## src/rtl/nibble_serial_adder.sv

```systemverilog
// Nibble-serial sequencer around an external 4-bit adder: adds two WIDTH-bit
// operands one nibble per cycle, LSB first, chaining the carry between passes.
module nibble_serial_adder #(
    parameter int WIDTH = 16
) (
    input  logic             clk,
    input  logic             rst_n,
    input  logic             in_valid,
    output logic             in_ready,
    input  logic [WIDTH-1:0] in_a,
    input  logic [WIDTH-1:0] in_b,
    input  logic             in_cin,
    output logic [3:0]       add_a,
    output logic [3:0]       add_b,
    output logic             add_cin,
    input  logic [3:0]       add_s,
    input  logic             add_cy,
    output logic             out_valid,
    input  logic             out_ready,
    output logic [WIDTH-1:0] out_sum,
    output logic             out_cout,
    output logic             busy
);

    localparam int NIBBLES = WIDTH / 4;
    localparam int CNT_W   = (NIBBLES > 1) ? $clog2(NIBBLES) : 1;
    localparam logic [CNT_W-1:0] LAST_IDX = CNT_W'(NIBBLES - 1);

    generate
        if ((WIDTH % 4) != 0 || WIDTH < 4) begin : g_badWidth
            $error("nibble_serial_adder: WIDTH must be a multiple of 4 and >= 4");
        end
    endgenerate

    typedef enum logic [1:0] {
        IDLE,
        RUN,
        DONE
    } state_t;

    state_t           r_state;
    logic [WIDTH-1:0] r_opa;
    logic [WIDTH-1:0] r_opb;
    logic             r_carry;
    logic [CNT_W-1:0] r_idx;
    logic [WIDTH-1:0] r_acc;
    logic [WIDTH-1:0] r_sum;
    logic             r_cout;
    logic [WIDTH-1:0] w_accNext;

    // Partial result with the current adder nibble merged in, so the final
    // pass can publish the complete sum on the same edge it is produced.
    always_comb begin
        w_accNext = r_acc;
        w_accNext[int'(r_idx) * 4 +: 4] = add_s;
    end

    always_ff @(posedge clk or negedge rst_n) begin
        if (!rst_n) begin
            r_state <= IDLE;
            r_opa   <= '0;
            r_opb   <= '0;
            r_carry <= 1'b0;
            r_idx   <= '0;
            r_acc   <= '0;
            r_sum   <= '0;
            r_cout  <= 1'b0;
        end else begin
            case (r_state)
                IDLE: begin
                    if (in_valid) begin
                        r_opa   <= in_a;
                        r_opb   <= in_b;
                        r_carry <= in_cin;
                        r_idx   <= '0;
                        r_acc   <= '0;
                        r_state <= RUN;
                    end
                end
                RUN: begin
                    r_acc   <= w_accNext;
                    r_carry <= add_cy;
                    r_opa   <= r_opa >> 4;
                    r_opb   <= r_opb >> 4;
                    r_idx   <= r_idx + 1'b1;
                    if (r_idx == LAST_IDX) begin
                        r_sum   <= w_accNext;
                        r_cout  <= add_cy;
                        r_state <= DONE;
                    end
                end
                DONE: begin
                    if (out_ready) begin
                        r_state <= IDLE;
                    end
                end
                default: r_state <= IDLE;
            endcase
        end
    end

    assign in_ready  = (r_state == IDLE);
    assign out_valid = (r_state == DONE);
    assign busy      = (r_state != IDLE);
    assign out_sum   = r_sum;
    assign out_cout  = r_cout;
    assign add_a     = (r_state == RUN) ? r_opa[3:0] : 4'h0;
    assign add_b     = (r_state == RUN) ? r_opb[3:0] : 4'h0;
    assign add_cin   = (r_state == RUN) ? r_carry : 1'b0;

endmodule

```

## config.mk

```make
export PLATFORM = asap7
export DESIGN_NAME = nibble_serial_adder
export DESIGN_NICKNAME = d
export VERILOG_FILES = /design/src/rtl/nibble_serial_adder.sv
export SDC_FILE = /design/constraint.sdc
export NUM_CORES = 1
export LEC_CHECK = 0
export BUFFER_PORTS_ARGS = -buffer_cell BUFx2_ASAP7_75t_R
export CAP_MARGIN = 20
export CORE_ASPECT_RATIO = 0.9
export CORE_MARGIN = 2.5
export CORE_UTILIZATION = 40
export CORNER = TC
export DETAILED_ROUTE_END_ITERATION = 7
export GPL_TIMING_DRIVEN = 0
export REMOVE_ABC_BUFFERS = 1
export SYNTH_ARGS = -nofsm -noshare
export SYNTH_HDL_FRONTEND = slang
export SYNTH_SLANG_ARGS = --single-unit
export TNS_END_PERCENT = 100
```

## constraint.sdc

```tcl
# times in ps, capacitances in fF
create_clock -name clk -period 302 [get_ports clk]
set_input_delay 15.1 -clock clk [delete_from_list [all_inputs] [get_ports clk]]
set_output_delay 15.1 -clock clk [all_outputs]
set_load 0.5 [all_outputs]
```

==> results_dict.tcl, run 1 <==
set metrics [dict create \
    status "completed" \
    cts_buffers 9 \
    rsz0062_at_grt "false" \
    end_kind "register" \
    fillCellCount 658 \
    finalCritPeriodShare_pct 88.1 \
    r2r-start "r_idx[0]" \
    layout_common_cells "BUFx2 (133), DFFASRHQNx1 (66), TIEHIx1 (66), INVx1 (64), OR3x1 (25)" \
    yosys_warnings 1 \
    yosysUniqueCellTypes 26 \
    via_count 3545 \
    crit_path_start_kind "register" \
    syn_area_per_cell_sq_um 0.151 \
    ys_async_sr_fraction_pct 100 \
    tritoncts "done" \
    core_sq_um 114 \
    finalSetupViolCount 0 \
    syn2layout_area_growth_pct 31.2 \
    die_width_microns 16.5 \
    crit_start "r_idx[0]" \
    drc 0 \
    multiInputGateArea_sq_um 16.7 \
    port_buffers 70 \
    viasPerCell 6.04 \
    max_clock_freq_mhz 3760 \
    finalPower_mw 1.45 \
    syn-cell-area_sq_um 47.4 \
    wl_per_cell_microns 1.84 \
    grt_max_degree 67 \
    drv_slew 0 \
    first_pass_iters 2 \
    grt.overflow.total 0 \
    setup_ws_ps 35.9 \
    final_util_pct 54.7 \
    gp_congestion 0.536 \
    rows 37 \
    ir_drop_uv 5680 \
    clockBufferDepth 2 \
    leakage_nw 40.3 \
    pre_cts_ws_ps -55.4 \
    critical_path_arrival_ps 310 \
    maxCapViolCount 0 \
    drt_iter0_drc 105 \
    nNetsFinal 550 \
    crit_type "register to register" \
    worst_pin_slew_ps 298 \
    die_area_sq_um 253 \
    grt_pass1_vias 3356 \
    clock_skew_ps 4.46 \
    grt_usage_pct 5.38 \
    diodes 0 \
    start_util_pct 41.7 \
    fin_setup_tns_ps 0 \
    ant_nets 0 \
    clkTransAtPathRegs_ps 21 \
    clkSinkCount 66 \
    clkLatencyLatePin_ps 62 \
    clock-root-buffer "BUFx4" \
    grt_pass1_wl_mm 1.73 \
    hold_class "primary input to async pin" \
    io_pins 71 \
    syn_inst 315 \
    drive_gt1_share_pct 40.9 \
    m4_length_microns 130 \
    routedLengthm2_microns 408 \
    fp.dieH_microns 15.3 \
    maxSlewHeadroom_pct 7.03 \
    final_common_cell "BUFx2" \
    seqCellArea_sq_um 25.0 \
    p_per_area_mw_per_mm2 23200 \
    synth-seq-cells 66 \
    routed-wl-m3_microns 468 \
    required_ps 346 \
    synth_ff_type "DFFASRHQNx1" \
    period_needed_ps 266 \
    hold_violations 0 \
    htree_levels 3 \
    seq_area_frac_synth_pct 52.8 \
    hpwl_microns 724 \
    wl_mm 1.08 \
    crit_fanout 14 \
]
-- cell type report --
cell class,count,share of cell area [%]
Tie cell,66,4.64
Multi-Input combinational cell,161,26.8
Sequential cell,66,40.2
Timing Repair Buffer,137,16.9
Clock buffer,16,3.09
Inverter,67,4.97
Tap cell,74,3.47
-- kinds of logic after synthesis --
kind of cell           count (synthesis)  share of synthesized area, %
and+or+nand+nor                       62                          11.7
AOI/OAI and AO/OA                     98                          23.0
buffers and inverters                 88                          12.4
DFF                                   66                          52.8
other                                  1                        0.0923
-- registers in the layout, indices dropped and copies added (netlist names) --
signal,flops
out_sum,16
r_opa,16
r_opb,16
r_acc,12
r_idx,2
r_state,2
out_cout,1
r_carry,1
-- Yosys cell counts (5+ instances only) --
library cell	instances	area (sq um)
BUFx2	6	0.437
BUFx4f	5	0.583
DFFASRHQNx1	66	25.0
OR3x1	25	2.19
AO21x1	10	0.875
INVx1	64	2.80
AND2x2	10	0.875
OA21x2	15	1.53
AO32x1	21	2.45
NAND2x1	13	1.14
NOR2x1	9	0.787
OA211x2	24	2.80
AOI21x1	24	2.80
-- worst max-delay path: stages (launching register included) --
cell and delay, ps:
DFFASRHQNx1 77, INVx1 30, AND4x1 95, OA21x2 44
-- worst paths after layout --
kind	depth (start not counted)	to	slack (ps)
max	3	out_sum[5]	36
min	1	out_sum[3]	4
max reg2reg	3	out_sum[5]	36
min reg2reg	1	r_opa[4]	57
max in group asynchronous	1	r_opa[14]	227
min in group clk	5	r_state[1]	6
-- repair_timing --
action                                 4_1_cts  5_1_grt
setup endpoints to repair                   77        0
setup buffers                                5        0
hold buffers                                60        0
gates resized for setup                      1        0
endpoints found under the hold margin       51        0
-- metal layers --
metal	GRT usage [%]	share of wire, %
M7	0	0
M6	0	0
M5	2.61	6.5
M4	2.54	12
M3	9.45	43
M2	12.0	38
-- where the power goes --
part | switching (mW) | internal (mW) | total (mW)
clock network | 0.0860 | 0.115 | 0.201
registers | 0.0771 | 0.425 | 0.502
logic | 0.365 | 0.377 | 0.741
-- metrics by stage --
step	area (sq um)	std cells	hold slack (ps)
2_1_floorplan	47.5	359	-6.06
3_3_place_gp	54.7	503	41.9
3_5_place_dp	55.2	505	42.2
4_1_cts	62.2	587	4.50
5_1_grt	62.2	587	4.24
6_report	62.2	587	4.36
(Power assumes the default switching activity.)
==> run 2, diff against run 1 <==
--- a/config.mk
+++ b/config.mk
@@ -6,13 +6,13 @@
 export NUM_CORES = 1
 export LEC_CHECK = 0
 export BUFFER_PORTS_ARGS = -buffer_cell BUFx2_ASAP7_75t_R
-export CAP_MARGIN = 20
 export CORE_ASPECT_RATIO = 0.9
 export CORE_MARGIN = 2.5
 export CORE_UTILIZATION = 40
 export CORNER = TC
 export DETAILED_ROUTE_END_ITERATION = 7
 export GPL_TIMING_DRIVEN = 0
+export RECOVER_POWER = 100
 export REMOVE_ABC_BUFFERS = 1
 export SYNTH_ARGS = -nofsm -noshare
 export SYNTH_HDL_FRONTEND = slang
==> run 2 against run 1 <==
Net effect:
- sequential share of layout area rose by 0.085 points
- final cell count is the same
- setup slack worse by 10 ps
- largest power group unchanged
- non-clock buffer count stayed put
- global-route usage stayed put
- flip-flop and latch count is the same
==> results_dict.tcl, run 2 (synthesized netlist as in run 1, its figures left out) <==
set metrics [dict create \
    nNetsFinal 550 \
    leakage_nw 40.1 \
    ir_drop_uv 5640 \
    p_per_area_mw_per_mm2 23200 \
    viasPerCell 6.02 \
    rsz0062_at_grt "false" \
    core_sq_um 114 \
    crit_type "register to register" \
    finalCritPeriodShare_pct 91.6 \
    wl_mm 1.07 \
    slowest_delay_ps 100 \
    clockBufferDepth 2 \
    port_buffers 70 \
    start_util_pct 41.7 \
    critical_path_arrival_ps 321 \
    drt_iter0_drc 92 \
    via_count 3536 \
    path_cells "INVx1 -> AND4x1 -> OA21x2" \
    crit_fanout 14 \
    status "completed" \
    grt_usage_pct 5.38 \
    fp.dieH_microns 15.3 \
    rows 37 \
    maxSlewHeadroom_pct 7.36 \
    fillCellCount 660 \
    period_needed_ps 276 \
    grt.overflow.total 0 \
    maxCapViolCount 0 \
    htree_levels 3 \
    final_common_cell "BUFx2" \
    final_util_pct 54.6 \
    gp_congestion 0.536 \
    max_clock_freq_mhz 3620 \
    multiInputGateArea_sq_um 16.6 \
    hold_ws_ps 4.20 \
    die_width_microns 16.5 \
    grt_max_degree 67 \
    crit_path_start_kind "register" \
    worst_pin_slew_ps 296 \
    drc 0 \
    end_kind "register" \
    clock_skew_ps 4.49 \
    layout_common_cells "BUFx2 (134), DFFASRHQNx1 (66), TIEHIx1 (66), INVx1 (65), OR3x1 (25)" \
    finalPower_mw 1.44 \
    ant_nets 0 \
    diodes 0 \
    grt_pass1_wl_mm 1.73 \
    grt_pass1_vias 3356 \
    io_pins 71 \
    clock-root-buffer "BUFx4" \
    finalSetupViolCount 0 \
    drive_gt1_share_pct 40.4 \
    seqCellArea_sq_um 25.0 \
    clkLatencyLatePin_ps 62 \
    die_area_sq_um 253 \
    cts_buffers 9 \
    tritoncts "done" \
    required_ps 346 \
    clkTransAtPathRegs_ps 22 \
    syn2layout_area_growth_pct 31.0 \
    hold_violations 0 \
    hold_class "primary input to async pin" \
    clkSinkCount 66 \
    wl_per_cell_microns 1.83 \
    drv_slew 0 \
    crit_slowest_cell "AND4x1" \
    hpwl_microns 724 \
    first_pass_iters 3 \
]
-- run 2: path summary, 6_finish.rpt --
kind | startpoint | end | slack (ps) | cells after the start
setup / recovery | r_state[0] | out_sum[5] | 26 | 3
hold / removal | rst_n | out_sum[3] | 4 | 1
setup reg to reg | r_state[0] | out_sum[5] | 26 | 3
hold reg to reg | r_opa[4] | r_opa[4] | 57 | 1
max in group asynchronous | rst_n | r_opa[14] | 228 | 1
min in group clk | out_ready | r_state[1] | 6 | 5
-- run 2: cell type report --
type                       instances  share of cell area, %
inverter                          67                   4.91
tie                               66                   4.65
sequential                        66                   40.3
multi-input combinational        161                   26.7
clock buffer                      16                   3.10
timing repair buffer             137                   16.9
tap                               74                   3.47
-- run 2: metrics by stage --
step,worst slack [ps],TNS [ps],area (sq um),cells
global route,17.2,0,62.1,587
finish,25.5,0,62.1,587
floorplan,-79.5,-1759,47.5,359
CTS,37.1,0,62.2,587
detailed placement,-55.4,-3007,55.2,505
global placement,-133,-5081,54.7,503
-- run 2: critical path, delay by kind of cell, from the launching register on --
kind                   cells  cell delay [ps]
AND/OR/NAND/NOR            1              100
flip-flops                 1               65
AO/OA/AOI/OAI              1               44
buffers and inverters      1               48
-- run 2: repair_timing --
| item | CTS | global route |
|---|---|---|
| setup endpoints to repair | 77 | 0 |
| setup buffers | 5 | 0 |
| hold buffers | 60 | 0 |
| gates resized for setup | 1 | 0 |
| endpoints found under the hold margin | 51 | 0 |
-- run 2: power by group --
part           leakage (nW)  internal, mW  switching, mW  total (mW)
Clock                  2.44         0.115         0.0859       0.201
Sequential             11.1         0.425         0.0760       0.501
Combinational          26.5         0.375          0.364       0.739
Total                  40.1         0.915          0.526        1.44
-- run 2: metal layers --
metal | vias to the layer above | wire, microns | GRT usage, %
M1 | 1374 | - | -
M2 | 1901 | 401 | 12.0
M3 | 204 | 467 | 9.45
M4 | 57 | 136 | 2.54
M5 | 0 | 69 | 2.61
M6 | 0 | 0 | 0
M7 | - | 0 | 0
==> run 3, diff against run 2 <==
--- a/config.mk
+++ b/config.mk
@@ -10,6 +10,7 @@
 export CORE_MARGIN = 2.5
 export CORE_UTILIZATION = 40
 export CORNER = TC
+export CTS_BUF_LIST = BUFx16f_ASAP7_75t_R
 export DETAILED_ROUTE_END_ITERATION = 7
 export GPL_TIMING_DRIVEN = 0
 export RECOVER_POWER = 100
==> run 3 against run 2 <==
Net effect:
- final cell count is 7.5% lower
- first-iteration DRC count shrank 7.6%
- utilization decreased by 1.7 points
- register-to-register slack about the same
- cell area decreased by 3.1%
- routed wire length fell by 3.2%
- maximum frequency fell by 0.41%
- sequential share of layout area increased by 1.3 points
- non-clock buffer count down 44
- clock skew decreased by 0.10 ps
- combinational power is 2% lower
- critical endpoint unchanged
==> results_dict.tcl, run 3 (synthesized netlist as in run 1, its figures left out) <==
set metrics [dict create \
    grt_max_degree 67 \
    ir_drop_uv 6050 \
    critical_path_arrival_ps 304 \
    grt-busiest-layer "M2" \
    fillCellCount 655 \
    period_needed_ps 278 \
    r2r_slack_ps 24 \
    hold-path-cell-count 2 \
    drc 0 \
    p_int_uw 999 \
    drv_slew 0 \
    ant_nets 0 \
    required_ps 328 \
    finalCritPeriodShare_pct 91.9 \
    grt_pass1_wl_mm 1.66 \
    fin_area_sq_um 60.2 \
    finalSetupViolCount 0 \
    hpwl_microns 724 \
    cts_buffers 9 \
    die_width_microns 16.5 \
    clkTransAtPathRegs_ps 11 \
    use_m3_pct 8.78 \
    worst_pin_slew_ps 281 \
    crit_start "r_state[0]" \
    rows 37 \
    tritoncts "done" \
    p_per_area_mw_per_mm2 25700 \
    dp_cells 505 \
    diodes 0 \
    maxSlewHeadroom_pct 12.1 \
    dpl-instance-area_sq_um 55.2 \
    clkSinkCount 66 \
    io_pins 71 \
    grt_pass1_vias 3163 \
    wl_per_cell_microns 1.92 \
    rsz0062_at_grt "false" \
    fp.dieH_microns 15.3 \
    status "completed" \
    syn2layout_area_growth_pct 26.9 \
    crit_type "register to register" \
    wl_mm 1.04 \
    pre_cts_ws_ps -55.4 \
    crit_fanout 14 \
    nNetsFinal 506 \
    viasPerCell 6.19 \
    comb_power_share_pct 46.7 \
    m4_usage_pct 2.46 \
    p_seq_share_pct 32.6 \
    via_count 3363 \
    die_area_sq_um 253 \
    htree_levels 3 \
    drt_iter0_drc 85 \
    leakage_nw 39.1 \
    grt.overflow.total 0 \
    clock-root-buffer "BUFx16f" \
    hold_ws_ps 7.93 \
    clock_skew_ps 4.39 \
    drive_gt1_share_pct 34.1 \
    setup_ws_ps 24.4 \
    first_pass_iters 4 \
    maxCapViolCount 0 \
    crit_path_start_kind "register" \
    layout_common_cells "BUFx2 (86), INVx1 (69), DFFASRHQNx1 (66), TIEHIx1 (66), OR3x1 (25)" \
    final_common_cell "BUFx2" \
    p_sw_uw 546 \
    port_buffers 70 \
    start_util_pct 41.7 \
    clockBufferDepth 2 \
    max_clock_freq_mhz 3600 \
    clkLatencyLatePin_ps 47 \
    core_sq_um 114 \
    gp_congestion 0.536 \
    grt_usage_pct 5.19 \
    r2r_cells 3 \
    hold_class "primary input to register" \
    r2r-start "r_state[0]" \
    min_from "in_valid" \
    stdcell_count 543 \
    switching_share_pct 35.4 \
    hold_violations 0 \
    end_kind "register" \
    use_m2_pct 11.3 \
    p_clk_share_pct 20.7 \
]
==> run 3: changes by cell type in the layout (fill, tap and decap cells not counted), sizes merged <==
cell / change
BUF: -51
INV: +7
==> run 3: repair_timing <==
item / CTS / global route
hold buffers: 13 / 0
resized for setup: 1 / 0
endpoints found under the hold margin: 21 / 0
endpoints found under the setup margin: 73 / 0
setup buffers: 8 / 0
==> run 3: power by group through the flow <==
stage / sequential [mW] / combinational (mW) / clock, mW
4_1_cts: 0.506 / 0.742 / 0.322
2_1_floorplan: 0.519 / 0.518 / 0
6_report: 0.504 / 0.722 / 0.319
3_3_place_gp: 0.531 / 0.654 / 0
3_5_place_dp: 0.534 / 0.676 / 0
5_1_grt: 0.511 / 0.772 / 0.331
==> run 3: final cells by class <==
class	instances	area, sq um	area share (%)
clock buffers	9	2.89	4.80
clock inverters	7	0.365	0.606
inverters	67	3.03	5.04
multi-input cells	161	16.6	27.7
flip-flops and latches	66	25.0	41.6
well taps	74	2.16	3.59
tie cells	66	2.89	4.80
repair buffers	93	7.17	11.9
==> run 3: final timing paths <==
path / endpoint
setup / recovery: out_sum[5]
hold / removal: r_opa[13]
setup reg to reg: out_sum[5]
hold reg to reg: r_opa[7]
max in group asynchronous: r_opb[12]
min in group asynchronous: out_sum[3]
==> run 3: layer usage <==
| layer | wire length (microns) | vias up |
|---|---|---|
| M6 | 0 | 0 |
| M7 | 0 | - |
| M1 | - | 1286 |
| M2 | 388 | 1823 |
| M3 | 433 | 200 |
| M4 | 125 | 54 |
| M5 | 93 | 0 |
==> run 3: critical path, cell delays in order (launching register included) <==
cell and delay [ps]:
DFFASRHQNx1 63, INVx1 50, AND4x1 100, OA21x2 44
==> run 3: stage by stage <==
stage	total power [mW]	util, %	setup TNS [ps]
2_1_floorplan	1.04	-	-1759
3_3_place_gp	1.18	48.1	-5081
3_5_place_dp	1.21	48.5	-3007
4_1_cts	1.57	53.1	0
5_1_grt	1.62	52.8	0
6_report	1.55	52.8	0
